--- config.mk ---
export PLATFORM = asap7
export DESIGN_NAME = control_unit_p
export DESIGN_NICKNAME = d
export VERILOG_FILES = /design/src/rtl/control_unit_p.sv
export SDC_FILE = /design/constraint.sdc
export NUM_CORES = 1
export LEC_CHECK = 0
export BUFFER_PORTS_ARGS = -buffer_cell BUFx3_ASAP7_75t_R
export CAP_MARGIN = 20
export CORE_ASPECT_RATIO = 1.2
export CORE_UTILIZATION = 50
export CORNER = BC
export CTS_CLUSTER_DIAMETER = 30
export CTS_CLUSTER_SIZE = 8
export DETAILED_ROUTE_END_ITERATION = 8
export GPL_TIMING_DRIVEN = 1
export PLACE_DENSITY = 0.9
export SLEW_MARGIN = 25
export SYNTH_ARGS = -nofsm -noshare
export SYNTH_HDL_FRONTEND = slang
export SYNTH_SLANG_ARGS = --single-unit
--- constraint.sdc ---
# times in ps, capacitances in fF
create_clock -name clk -period 239 [get_ports clk]
set_clock_uncertainty 10 [all_clocks]
set_input_delay 47.8 -clock clk [delete_from_list [all_inputs] [get_ports clk]]
set_output_delay 47.8 -clock clk [all_outputs]
set_load 0.5 [all_outputs]
--- src/rtl/control_unit_p.sv ---
// Multi-cycle control unit for the lab CPU datapath: instruction register,
// fetch/execute/write-back/PC-update sequencing, latched zero flag and halt.
//
// state     | meaning
// IDLE      | stopped, waiting for en
// FETCH     | one-cycle instruction read request
// WAIT_IR   | waiting for ins_valid, then latch IR
// EXEC      | decode; start ALU, halt, or flag an illegal opcode
// WAIT_ALU  | waiting for alu_done, then latch Z
// WRITE     | one-hot write enable to destination register
// UPDATE_PC | PC strobe with hold/increment/load select
// HALT      | parked until reset
module control_unit_p #(
  parameter int INS_W  = 16,
  parameter int ADDR_W = 8,
  parameter int REG_N  = 4
) (
  input  logic                     clk,
  input  logic                     rst,
  input  logic                     en,
  input  logic [INS_W-1:0]         ins,
  input  logic                     ins_valid,
  input  logic                     alu_done,
  input  logic                     alu_zero,
  output logic                     fetch_req,
  output logic                     alu_start,
  output logic [2:0]               alu_func,
  output logic                     alu_in_sel,
  output logic [REG_N-1:0]         reg_en,
  output logic [$clog2(REG_N)-1:0] rs_sel,
  output logic [ADDR_W-1:0]        offset_addr,
  output logic                     en_pc_pulse,
  output logic [1:0]               pc_ctrl,
  output logic                     halted,
  output logic                     illegal
);

  localparam int RD_W = $clog2(REG_N);

  localparam logic [3:0] OP_ADD = 4'h1;
  localparam logic [3:0] OP_SUB = 4'h2;
  localparam logic [3:0] OP_AND = 4'h3;
  localparam logic [3:0] OP_OR  = 4'h4;
  localparam logic [3:0] OP_LDI = 4'h5;
  localparam logic [3:0] OP_JMP = 4'h6;
  localparam logic [3:0] OP_JZ  = 4'h7;
  localparam logic [3:0] OP_HLT = 4'hF;

  localparam logic [1:0] PC_HOLD = 2'b00;
  localparam logic [1:0] PC_INC  = 2'b01;
  localparam logic [1:0] PC_LOAD = 2'b10;

  typedef enum logic [2:0] {
    IDLE,
    FETCH,
    WAIT_IR,
    EXEC,
    WAIT_ALU,
    WRITE,
    UPDATE_PC,
    HALT
  } state_t;

  state_t            state, state_nxt;
  logic [INS_W-1:0]  ir;
  logic              z_flag;

  logic [3:0]        opcode;
  logic [RD_W-1:0]   rd;
  logic              is_alu_op;
  logic              is_illegal_op;

  assign opcode      = ir[INS_W-1 -: 4];
  assign rd          = ir[INS_W-5 -: RD_W];
  assign rs_sel      = ir[INS_W-5-RD_W -: RD_W];
  assign offset_addr = ir[ADDR_W-1:0];

  assign is_alu_op     = (opcode >= OP_ADD) && (opcode <= OP_LDI);
  assign is_illegal_op = (opcode >= 4'h8) && (opcode <= 4'hE);

  always_comb begin
    alu_func   = 3'b000;
    alu_in_sel = 1'b0;
    case (opcode)
      OP_ADD:  alu_func = 3'b000;
      OP_SUB:  alu_func = 3'b001;
      OP_AND:  alu_func = 3'b010;
      OP_OR:   alu_func = 3'b011;
      OP_LDI: begin
        alu_func   = 3'b100;
        alu_in_sel = 1'b1;
      end
      default: begin
        alu_func   = 3'b000;
        alu_in_sel = 1'b0;
      end
    endcase
  end

  // IR and Z only move in their own wait states, so strays elsewhere are inert.
  always_ff @(posedge clk) begin
    if (rst) begin
      state  <= IDLE;
      ir     <= '0;
      z_flag <= 1'b0;
    end else begin
      state <= state_nxt;
      if (state == WAIT_IR && ins_valid) begin
        ir <= ins;
      end
      if (state == WAIT_ALU && alu_done) begin
        z_flag <= alu_zero;
      end
    end
  end

  always_comb begin
    state_nxt   = state;
    fetch_req   = 1'b0;
    alu_start   = 1'b0;
    reg_en      = '0;
    en_pc_pulse = 1'b0;
    pc_ctrl     = PC_HOLD;
    halted      = 1'b0;
    illegal     = 1'b0;
    case (state)
      IDLE: begin
        if (en) state_nxt = FETCH;
      end
      FETCH: begin
        fetch_req = 1'b1;
        state_nxt = WAIT_IR;
      end
      WAIT_IR: begin
        if (ins_valid) state_nxt = EXEC;
      end
      EXEC: begin
        if (is_alu_op) begin
          alu_start = 1'b1;
          state_nxt = WAIT_ALU;
        end else if (opcode == OP_HLT) begin
          state_nxt = HALT;
        end else begin
          illegal   = is_illegal_op;
          state_nxt = UPDATE_PC;
        end
      end
      WAIT_ALU: begin
        if (alu_done) state_nxt = WRITE;
      end
      WRITE: begin
        reg_en[rd] = 1'b1;
        state_nxt  = UPDATE_PC;
      end
      UPDATE_PC: begin
        en_pc_pulse = 1'b1;
        if (opcode == OP_JMP || (opcode == OP_JZ && z_flag)) begin
          pc_ctrl = PC_LOAD;
        end else begin
          pc_ctrl = PC_INC;
        end
        state_nxt = en ? FETCH : IDLE;
      end
      HALT: begin
        halted    = 1'b1;
        state_nxt = HALT;
      end
      default: state_nxt = IDLE;
    endcase
  end

endmodule

# Word-level counts from Yosys, hierarchy flattened

Cells that the tools add are included.

Magnitude comparators: 6
Equality and inequality tests: 17
Mux-type cells: 22
Reduce and logical (&&, ||, !) cells: 9

Operators by type and width:

| kind                                                              | count |
|---|---|
| case mux 3 bit (8 select lines)                                   | 1 |
| equality test 4 x 3 -> 1 bit, second input constant               | 4 |
| equality test 3 bit, second input constant                        | 4 |
| two-way mux 1 bit                                                 | 12 |
| case mux 3 bit (4 select lines)                                   | 1 |
| two-way mux 3 bit                                                 | 3 |
| equality test 4 x 2 -> 1 bit, second input constant               | 2 |
| equality test 3 x 2 -> 1 bit, second input constant               | 2 |
| logical AND 1 bit                                                 | 6 |
| two-way mux 2 bit                                                 | 3 |
| != test 2 bit, second input constant                              | 3 |
| equality test 4 bit, second input constant                        | 1 |
| greater-or-equal comparator 4 x 1 -> 1 bit, second input constant | 1 |
| greater-or-equal comparator 4 bit, second input constant          | 1 |
| less-or-equal comparator 4 x 3 -> 1 bit, second input constant    | 1 |
| less-or-equal comparator 4 bit, second input constant             | 1 |
| two-way mux 4 bit                                                 | 1 |
| equality test 3 x 1 -> 1 bit, second input constant               | 1 |
| logical NOT 3 bit                                                 | 1 |
| less-than comparator 2 x 3 -> 1 bit, second input constant        | 1 |
| AND reduction 3 bit                                               | 1 |
| demux 1 bit (select 2 bit)                                        | 1 |
| greater-or-equal comparator 2 x 1 -> 1 bit, second input constant | 1 |
| logical OR 1 bit                                                  | 1 |

Bits in registers: 20

# Longest topological paths before layout

Gate-level depths: netlist of the first run.

Depth after elaboration: 5
Mapped depth: 6
Depth with buffers taken out: 4

# Worst setup path before layout of the first run

OpenSTA, ideal clock, no wires.

Path kind: reg-to-output
Start: register ir[13]
End: output port pc_ctrl[0]
Arrival time: 118.5 ps
Data required time: 181.2 ps
Path slack: 62.7 ps
Cell stages (with the launch flop): 6
Path buffers: 1
Path through: DFFHQNx1 > BUFx3 > NOR2x1 > OA211x2 > OR3x1 > INVx1

Cells in the longest elaborated chain, start to end: 5

Ends and longest elaborated chain:

| what                         | line | RTL |
|---|---|---|
| from (decl)                  | 65   | `logic [INS_W-1:0] ir;` |
| from (signal assigned)       | 109  | `ir <= ins;` |
| equality test 4 x 3 -> 1 bit | 157  | `if (opcode == OP_JMP \|\| (opcode == OP_JZ && z_flag)) begin` |
| logical AND 1 bit            | 157  |  |
| logical OR 1 bit *           | 157  |  |
| two-way mux 2 bit *          | 157  |  |
| two-way mux 2 bit *          | 126  | `case (state)` |
| to (decl)                    | 33   | `output logic [1:0] pc_ctrl,` |

Mark *: on every way between the ends. The rest lies on a longest branch, timed or not.

# Final worst setup path of the first run

Start: register state[0]
End: output port reg_en[2]

Cells in the longest elaborated chain, start to end: 2

Ends and longest elaborated chain:

| what                   | line | RTL |
|---|---|---|
| from (decl)            | 64   | `state_t state, state_nxt;` |
| from (signal assigned) | 107  | `state <= state_nxt;` |
| equality test 3 bit    | 126  |  |
| two-way mux 4 bit      | 126  |  |
| to (decl)              | 29   | `output logic [REG_N-1:0] reg_en,` |

No other way between the ends.

==> flow_metrics.py, run 1 <==
metrics = {
    "critical_path": {
        "critPathLaunch": "state[0]$_SDFFE_PP0P_",
        "critical_path_peak_fanout": 7,
        "critPathBufInv": 3,
        "required_ps": 181,
        "cp_slowest_cell": "DFFHQNx1",
        "rrSetupSlack_ps": 47,
        "startpoint_type": "flip-flop",
        "path_cells": "INVx5 > NAND2x1 > OR4x1 > INVx1 > BUFx3",
        "arrival_ps": 173,
        "crit_family": "flip-flops",
        "worstSetupPathType": "reg -> out",
        "reg2reg_depth": 5,
        "max_stage_delay_ps": 63,
        "crit_end": "reg_en[2]",
        "r2r_start": "state[0]$_SDFFE_PP0P_",
        "cp.depth": 5,
        "timing.rr.end": "ir[15]$_SDFFE_PP0P_",
        "endpoint_kind": "primary output",
    },
    "detailed_routing": {
        "via_per_inst": 5.53,
        "drt_iter0_drc": 29,
        "wl_m2_um": 108,
        "ant_nets": 0,
        "firstDrtPassIters": 3,
        "routed-wl-m4_um": 35,
        "wire_per_inst_um": 1.37,
        "route.m3.wl_um": 139,
        "totalWireLength_um": 299,
        "drc": 0,
        "num_vias": 1211,
    },
    "floorplanning": {
        "start_util": 0.532,
        "die_w_um": 7.20,
        "io_pins": 47,
        "dieArea_sq_um": 59.2,
        "dieHeight_um": 8.23,
        "core_area_sq_um": 30.5,
        "rows": 22,
    },
    "synthesis": {
        "synth_xor_xnor_area_share": 0.00990,
        "synth_ff_type": "DFFHQNx1",
        "synthArstFlopShare": 0,
        "yosys.area_share.simple": 0.292,
        "syn-cell-area_sq_um": 16.2,
        "yosysUniqueCellTypes": 20,
        "synth_compound_area_frac": 0.149,
        "ys_seq_elements": 20,
        "synth_area_leaders": "DFFHQNx1 (36%), OA211x2 (14%), NAND2x1 (11%)",
        "syn_nets": 163,
        "ys_seq_area_frac": 0.360,
        "synth_fa_ha_area_frac": 0,
        "synth_comb_area_leader": "simple AND/OR/NAND/NOR gates",
        "synth.largest_area_cell": "DFFHQNx1",
        "yosys.area.top_type_share": 0.360,
        "syn_avg_cell_area_sq_um": 0.115,
        "syn_inst": 141,
        "yosys_warnings": 1,
    },
    "placed_design": {
        "gp_congestion": 0.556,
        "dp_hpwl_um": 238,
        "io_buffers": 46,
        "dp.cells": 213,
    },
    "pwr": {
        "leakage_nw": 13.8,
        "p_sw_frac": 0.344,
        "power.internal_w": 0.000312,
        "clock_power_share": 0.110,
        "power_density_nw_per_um2": 23200,
        "pwr-share-comb": 0.429,
        "power.switching_w": 0.000163,
        "ir_drop_mv": 10.7,
        "pwr-share-seq": 0.460,
    },
    "grt": {
        "grt_pass1_wl_um": 506,
        "grt_pass1_vias": 1260,
        "gr-total-overflow": 0,
        "grt_usage": 0.0645,
        "grt_max_degree": 33,
    },
    "timing": {
        "final-hold-violation-count": 0,
        "slew_violations": 0,
        "rsz0062_at_grt": "no",
        "fin_tns_setup_ps": 0,
        "worst_slew_pin_slew_ps": 77.4,
        "fmax_ghz": 4.34,
        "fin_crit_sh": 0.965,
        "slew-limit-headroom": 0.758,
        "setup_viol": 0,
        "period_needed_ps": 231,
    },
    "cts": {
        "cts_tree": "built",
        "cts-root-buf": "BUFx2",
        "cts_made_buffers": 3,
        "cts_sinks": 20,
        "htree_levels": 1,
        "clk_latency_ps": 33,
        "path_clk_slew_ps": 23,
        "clock_path_buffers": 2,
    },
    "outcome": {
        "status": "completed",
    },
    "cells_and_area": {
        "final_cell_mix": "BUFx3 (50), INVx1 (28), NAND2x1 (20)",
        "diodes": 0,
        "layout-drive-gt1-share": 0.463,
        "final-instance-count-excl-fill": 219,
        "nNetsFinal": 199,
        "layout_commonest_cell": "BUFx3",
        "area_growth_pct": 26.6,
    },
    "min_path": {
        "hp-class": "in -> reg",
    },
    "run": {
        "cap_violations": 0,
    },
}
[layout make-up]
type	count	area (sq um)
sequential	20	5.86
timing repair buffer	51	4.52
tap	44	1.28
fill	176	9.96
inverter	29	1.33
clock buffer	3	0.219
multi-input combinational	72	7.30
[Yosys cell counts (2+ instances only)]
master and n:
OA21x2 2, AND3x1 6, NAND2x1 20, OA211x2 19
BUFx2 13, BUFx6f 3, OR4x1 5, AND4x1 5
INVx1 28, BUFx3 4, DFFHQNx1 20, OR3x1 6
NOR2x1 3
[worst min-delay path by stage]
stage	slack, ps	depth (start not counted)	startpoint	endpoint
2_1_floorplan	34	1	rst	state[1]$_SDFFE_PP0P_
3_3_place_gp	46	2	ir[0]$_SDFFE_PP0P_	ir[0]$_SDFFE_PP0P_
3_5_place_dp	47	2	ir[9]$_SDFFE_PP0P_	ir[9]$_SDFFE_PP0P_
4_1_cts	9	2	rst	state[1]$_SDFFE_PP0P_
5_1_grt	8	2	rst	state[1]$_SDFFE_PP0P_
6_report	9	2	rst	state[1]$_SDFFE_PP0P_
[power by group through the flow]
stage / clock [W] / combinational, W / sequential [W]
final: 0.0000524 / 0.000204 / 0.000219
after global routing: 0.0000561 / 0.000214 / 0.000222
after CTS: 0.0000532 / 0.000197 / 0.000220
after detailed placement: 0 / 0.000197 / 0.000225
after global placement: 0 / 0.000193 / 0.000224
after floorplan: 0 / 0.000189 / 0.000205
[flip-flops by register name, indices dropped and copies added, names as in the netlist]
register / cells
ir: 16
state: 3
z_flag: 1
[layer usage]
layer,track usage,share of wire
M4,0.0366,0.12
M7,0,0
M6,0,0
M5,0.0305,0.054
M2,0.128,0.36
M3,0.123,0.46
[stage by stage]
| step | hold WS (ps) | total power [W] | instance area, sq um | worst slack (ps) | utilization |
|---|---|---|---|---|---|
| 2_1_floorplan | 33.8 | 0.000394 | 16.2 | 62.7 | - |
| 3_3_place_gp | 46.5 | 0.000418 | 20.0 | 40.5 | 0.656 |
| 3_5_place_dp | 46.8 | 0.000422 | 20.0 | 37.1 | 0.656 |
| 4_1_cts | 9.09 | 0.000471 | 20.2 | 2.31 | 0.664 |
| 5_1_grt | 8.08 | 0.000492 | 20.5 | 0.792 | 0.673 |
| 6_report | 9.49 | 0.000476 | 20.5 | 8.38 | 0.673 |
[what timing repair did]
action	in CTS	in global routing
endpoints found under the setup margin	1	1
resized for setup	1	1
gates cloned	0	0
setup buffers	0	3
hold buffers	0	0
[kinds of logic (layout without fill, tap and decap cells)]
family	Yosys count	after routing
XOR/XNOR	1	1
buffers and inverters	49	83
flip-flops	20	20
AO/OA/AOI/OAI	21	21
AND/OR/NAND/NOR	50	50
Power figures use the tool's default switching activity.
==> inputs of run 2 (changes only) <==
clock period = 292 ps   (was 239 ps; I/O delays follow)
==> flow_metrics.py, run 2 (synthesis gave the netlist of run 1 again) <==
metrics = {
    "floorplanning": {
        "io_pins": 47,
        "core_area_sq_um": 30.5,
        "start_util": 0.532,
        "die_w_um": 7.20,
        "dieArea_sq_um": 59.2,
        "rows": 22,
        "dieHeight_um": 8.23,
    },
    "detailed_routing": {
        "totalWireLength_um": 293,
        "drt_iter0_drc": 39,
        "via_per_inst": 5.53,
        "drc": 0,
        "wire_per_inst_um": 1.36,
        "firstDrtPassIters": 2,
        "ant_nets": 0,
        "wl_m2_um": 110,
        "num_vias": 1195,
        "routed-wl-m4_um": 33,
        "route.m3.wl_um": 131,
    },
    "grt": {
        "grt_pass1_wl_um": 493,
        "grt_util_m2": 0.126,
        "m4_usage": 0.0373,
        "grt.m3_usage": 0.118,
        "grt_usage": 0.0636,
        "grt_max_degree": 33,
        "grt_busiest_layer": "M2",
        "grt_pass1_vias": 1184,
        "gr-total-overflow": 0,
    },
    "timing": {
        "fin_tns_setup_ps": 0,
        "worst_slew_pin_slew_ps": 99.7,
        "setup_ws_ps": 39.7,
        "holdWs_ps": 17.5,
        "slew-limit-headroom": 0.688,
        "fin_crit_sh": 0.864,
        "setup_viol": 0,
        "final-hold-violation-count": 0,
        "period_needed_ps": 252,
        "fmax_ghz": 3.96,
        "slew_violations": 0,
        "rsz0062_at_grt": "no",
    },
    "cells_and_area": {
        "regMostFlops": "ir",
        "layout-drive-gt1-share": 0.442,
        "reg_top3": "ir x16, state x3, z_flag x1",
        "seq_area_sq_um": 5.83,
        "area_growth_pct": 24.7,
        "nFillCells": 174,
        "nNetsFinal": 195,
        "final_cell_mix": "BUFx3 (47), INVx1 (28), NAND2x1 (20), DFFHQNx1 (20), OA211x2 (19)",
        "multi_input_area_sq_um": 7.30,
        "layout_commonest_cell": "BUFx3",
        "fin_util": 0.663,
        "diodes": 0,
        "final-instance-count-excl-fill": 216,
        "largest_reg_flops": 16,
    },
    "placed_design": {
        "dp.cells": 212,
        "gp_congestion": 0.513,
        "io_buffers": 46,
        "dp_hpwl_um": 233,
        "dp_slack_ps": 80.1,
    },
    "cts": {
        "cts_resized": 0,
        "cts_hold_buf": 0,
        "cts_sinks": 20,
        "clk_latency_ps": 35,
        "cts_setup_buffers": 0,
        "htree_levels": 1,
        "cts_made_buffers": 3,
        "clock_path_buffers": 2,
        "cts-root-buf": "BUFx2",
        "path_clk_slew_ps": 26,
        "cts_tree": "built",
    },
    "critical_path": {
        "critical_path_peak_fanout": 8,
        "required_ps": 224,
        "rrSetupSlack_ps": 81,
        "arrival_ps": 184,
        "endpoint_kind": "primary output",
        "worstSetupPathType": "reg -> out",
        "startpoint_type": "flip-flop",
    },
    "pwr": {
        "ir_drop_mv": 9.05,
        "leakage_nw": 13.1,
        "power_density_nw_per_um2": 19500,
    },
    "min_path": {
        "hp-class": "in -> reg",
    },
    "outcome": {
        "status": "completed",
    },
    "run": {
        "cap_violations": 0,
    },
}
-- run 2: changes by cell type in the layout (fill, tap and decap cells not counted), sizes merged --
cell	change
BUF	-3
-- run 2: power breakdown --
part           switching (W)  internal, W  total (W)
clock              0.0000320    0.0000222  0.0000542
combinational      0.0000688    0.0000904   0.000159
sequential         0.0000342     0.000146   0.000180
total               0.000135     0.000259   0.000394
-- run 2: layout make-up --
| class | instances | share of cell area |
|---|---|---|
| Clock buffer | 4 | 0.0166 |
| Sequential cell | 20 | 0.289 |
| Multi-Input combinational cell | 72 | 0.362 |
| Tap cell | 44 | 0.0635 |
| Timing Repair Buffer | 47 | 0.204 |
| Inverter | 29 | 0.0657 |
-- run 2: path summary, 6_finish.rpt --
| kind | start | endpoint | depth (start not counted) |
|---|---|---|---|
| worst min register to register | z_flag$_SDFFE_PP0P_ | z_flag$_SDFFE_PP0P_ | 2 |
| worst min-delay path | rst | state[1]$_SDFFE_PP0P_ | 2 |
| worst max register to register | state[0]$_SDFFE_PP0P_ | ir[3]$_SDFFE_PP0P_ | 4 |
| worst max-delay path | ir[13]$_SDFFE_PP0P_ | pc_ctrl[0] | 5 |
-- run 2: per-layer routing --
layer  up-vias  share of wire
M1         514              -
M2         579           0.38
M3          81           0.45
M4          21           0.11
M5           0          0.061
M6           0              0
M7           -              0
-- run 2: metrics by stage --
stage | power, W | cell area [sq um]
floorplan | 0.000322 | 16.2
global placement | 0.000340 | 19.9
detailed placement | 0.000344 | 19.9
CTS | 0.000394 | 20.2
global route | 0.000406 | 20.2
finish | 0.000394 | 20.2
-- run 2: worst max-delay path, stage by stage (launching register included) --
cell and delay, ps:
DFFHQNx1 60, NOR2x1 19, OA211x2 32, OR3x1 21, INVx1 6, BUFx3 11
==> inputs of run 3 (changes only) <==
CORE_UTILIZATION = 43   (was 50)
PLACE_DENSITY = 0.8   (was 0.9)
SETUP_SLACK_MARGIN = 5.0   (was default)
clock period = 290 ps   (was 292 ps; I/O delays follow)
==> flow_metrics.py, run 3 (synthesis gave the netlist of run 1 again) <==
metrics = {
    "outcome": {
        "status": "completed",
    },
    "placed_design": {
        "dp.cells": 216,
        "io_buffers": 46,
        "dp_hpwl_um": 230,
        "place_area_sq_um": 20.0,
        "gp_congestion": 0.517,
        "dp_slack_ps": 78.4,
    },
    "detailed_routing": {
        "wire_per_inst_um": 1.30,
        "via_per_inst": 5.52,
        "totalWireLength_um": 284,
        "firstDrtPassIters": 3,
        "ant_nets": 0,
        "drt_iter0_drc": 19,
        "num_vias": 1209,
        "drc": 0,
    },
    "critical_path": {
        "max_stage_delay_ps": 60,
        "worstSetupPathType": "reg -> out",
        "path_cells": "NOR2x1 > OA211x2 > OR3x1 > INVx1 > BUFx3",
        "crit_end": "pc_ctrl[0]",
        "arrival_ps": 182,
        "critical_path_peak_fanout": 8,
        "critPathLaunch": "ir[13]$_SDFFE_PP0P_",
        "timing.rr.end": "ir[12]$_SDFFE_PP0P_",
        "cp_slowest_cell": "DFFHQNx1",
        "reg2reg_depth": 4,
        "rrSetupSlack_ps": 77,
        "required_ps": 222,
        "endpoint_kind": "primary output",
        "r2r_start": "state[0]$_SDFFE_PP0P_",
        "startpoint_type": "flip-flop",
    },
    "cells_and_area": {
        "nNetsFinal": 195,
        "layout_commonest_cell": "BUFx3",
        "final_cell_area_sq_um": 20.2,
        "regMostFlops": "ir",
        "nFillCells": 219,
        "layout-drive-gt1-share": 0.439,
        "diodes": 0,
        "final_cell_mix": "BUFx3 (47), INVx1 (28), NAND2x1 (20), DFFHQNx1 (20), OA211x2 (19)",
        "area_growth_pct": 24.7,
        "final-instance-count-excl-fill": 219,
        "reg_top3": "ir x16, state x3, z_flag x1",
        "largest_reg_flops": 16,
    },
    "grt": {
        "grt_max_degree": 33,
        "gr-total-overflow": 0,
        "grt_pass1_vias": 1182,
        "grt_pass1_wl_um": 477,
        "grt_usage": 0.0538,
    },
    "pwr": {
        "clock_power_share": 0.112,
        "p_sw_frac": 0.344,
        "ir_drop_mv": 6.32,
        "power.internal_w": 0.000252,
        "pwr-share-comb": 0.417,
        "leakage_nw": 13.0,
        "power_density_nw_per_um2": 19100,
        "power.switching_w": 0.000132,
        "pwr-share-seq": 0.471,
    },
    "cts": {
        "path_clk_slew_ps": 23,
        "cts_made_buffers": 3,
        "htree_levels": 1,
        "clock_path_buffers": 2,
        "clk_latency_ps": 33,
        "cts_resized": 0,
        "cts_hold_buf": 0,
        "cts-root-buf": "BUFx2",
        "cts_setup_buffers": 0,
        "cts_tree": "built",
        "cts_sinks": 20,
    },
    "timing": {
        "rsz0062_at_grt": "no",
        "setup_ws_ps": 39.5,
        "period_needed_ps": 250,
        "fin_tns_setup_ps": 0,
        "fin_crit_sh": 0.864,
        "final-hold-violation-count": 0,
        "worst_slew_pin_slew_ps": 104,
        "slew_violations": 0,
        "holdWs_ps": 18.6,
        "setup_viol": 0,
        "slew-limit-headroom": 0.676,
        "fmax_ghz": 3.99,
    },
    "floorplanning": {
        "io_pins": 47,
        "dieArea_sq_um": 66.3,
        "dieHeight_um": 8.72,
        "start_util": 0.449,
        "rows": 24,
        "die_w_um": 7.60,
        "core_area_sq_um": 36.0,
    },
    "run": {
        "cap_violations": 0,
    },
    "min_path": {
        "hp-class": "in -> reg",
        "whs_path_depth": 2,
    },
}
==> run 3: cell count changes in the layout (fill, tap and decap cells not counted), sizes merged <==
cell  previous run  this run
BUF             51        50
==> run 3: stage by stage <==
step / power, W / utilization
3_5_place_dp: 0.000346 / 0.554
2_1_floorplan: 0.000325 / -
4_1_cts: 0.000387 / 0.560
3_3_place_gp: 0.000343 / 0.554
6_report: 0.000385 / 0.560
5_1_grt: 0.000399 / 0.560
==> run 3: layout make-up <==
type / instances / area (sq um) / share of cell area
multi-input cells: 72 / 7.30 / 0.362
flip-flops and latches: 20 / 5.83 / 0.289
clock buffers: 3 / 0.219 / 0.0108
well taps: 48 / 1.40 / 0.0693
inverters: 29 / 1.33 / 0.0657
repair buffers: 47 / 4.11 / 0.204
==> run 3: power groups by stage <==
| stage | clock network, W | logic [W] | registers, W |
|---|---|---|---|
| 2_1_floorplan | 0 | 0.000156 | 0.000169 |
| 3_3_place_gp | 0 | 0.000158 | 0.000185 |
| 6_report | 0.0000431 | 0.000160 | 0.000181 |
| 3_5_place_dp | 0 | 0.000161 | 0.000186 |
| 4_1_cts | 0.0000443 | 0.000162 | 0.000181 |
| 5_1_grt | 0.0000466 | 0.000169 | 0.000184 |
==> run 3: how the worst min path moves through the flow <==
stage | from | to | slack (ps)
4_1_cts | rst | state[1]$_SDFFE_PP0P_ | 18
6_report | rst | state[1]$_SDFFE_PP0P_ | 19
3_3_place_gp | ir[8]$_SDFFE_PP0P_ | ir[8]$_SDFFE_PP0P_ | 47
3_5_place_dp | ir[9]$_SDFFE_PP0P_ | ir[9]$_SDFFE_PP0P_ | 47
2_1_floorplan | rst | state[1]$_SDFFE_PP0P_ | 44
5_1_grt | rst | state[1]$_SDFFE_PP0P_ | 18
==> run 3: per-layer routing <==
metal  up-vias  routed length, um  GRT usage
M1         513                  -          -
M2         612                113      0.114
M3          67                130     0.0996
M4          17                 29     0.0291
M5           0                 11     0.0218
M6           0                  0          0
M7           -                  0          0
==> run 3: worst max-delay path, delay by kind of cell, from the launching register on <==
kind | cells | cell delay, ps
flip-flops | 1 | 60
buffers and inverters | 2 | 18
AND/OR/NAND/NOR | 2 | 40
AO/OA/AOI/OAI | 1 | 32
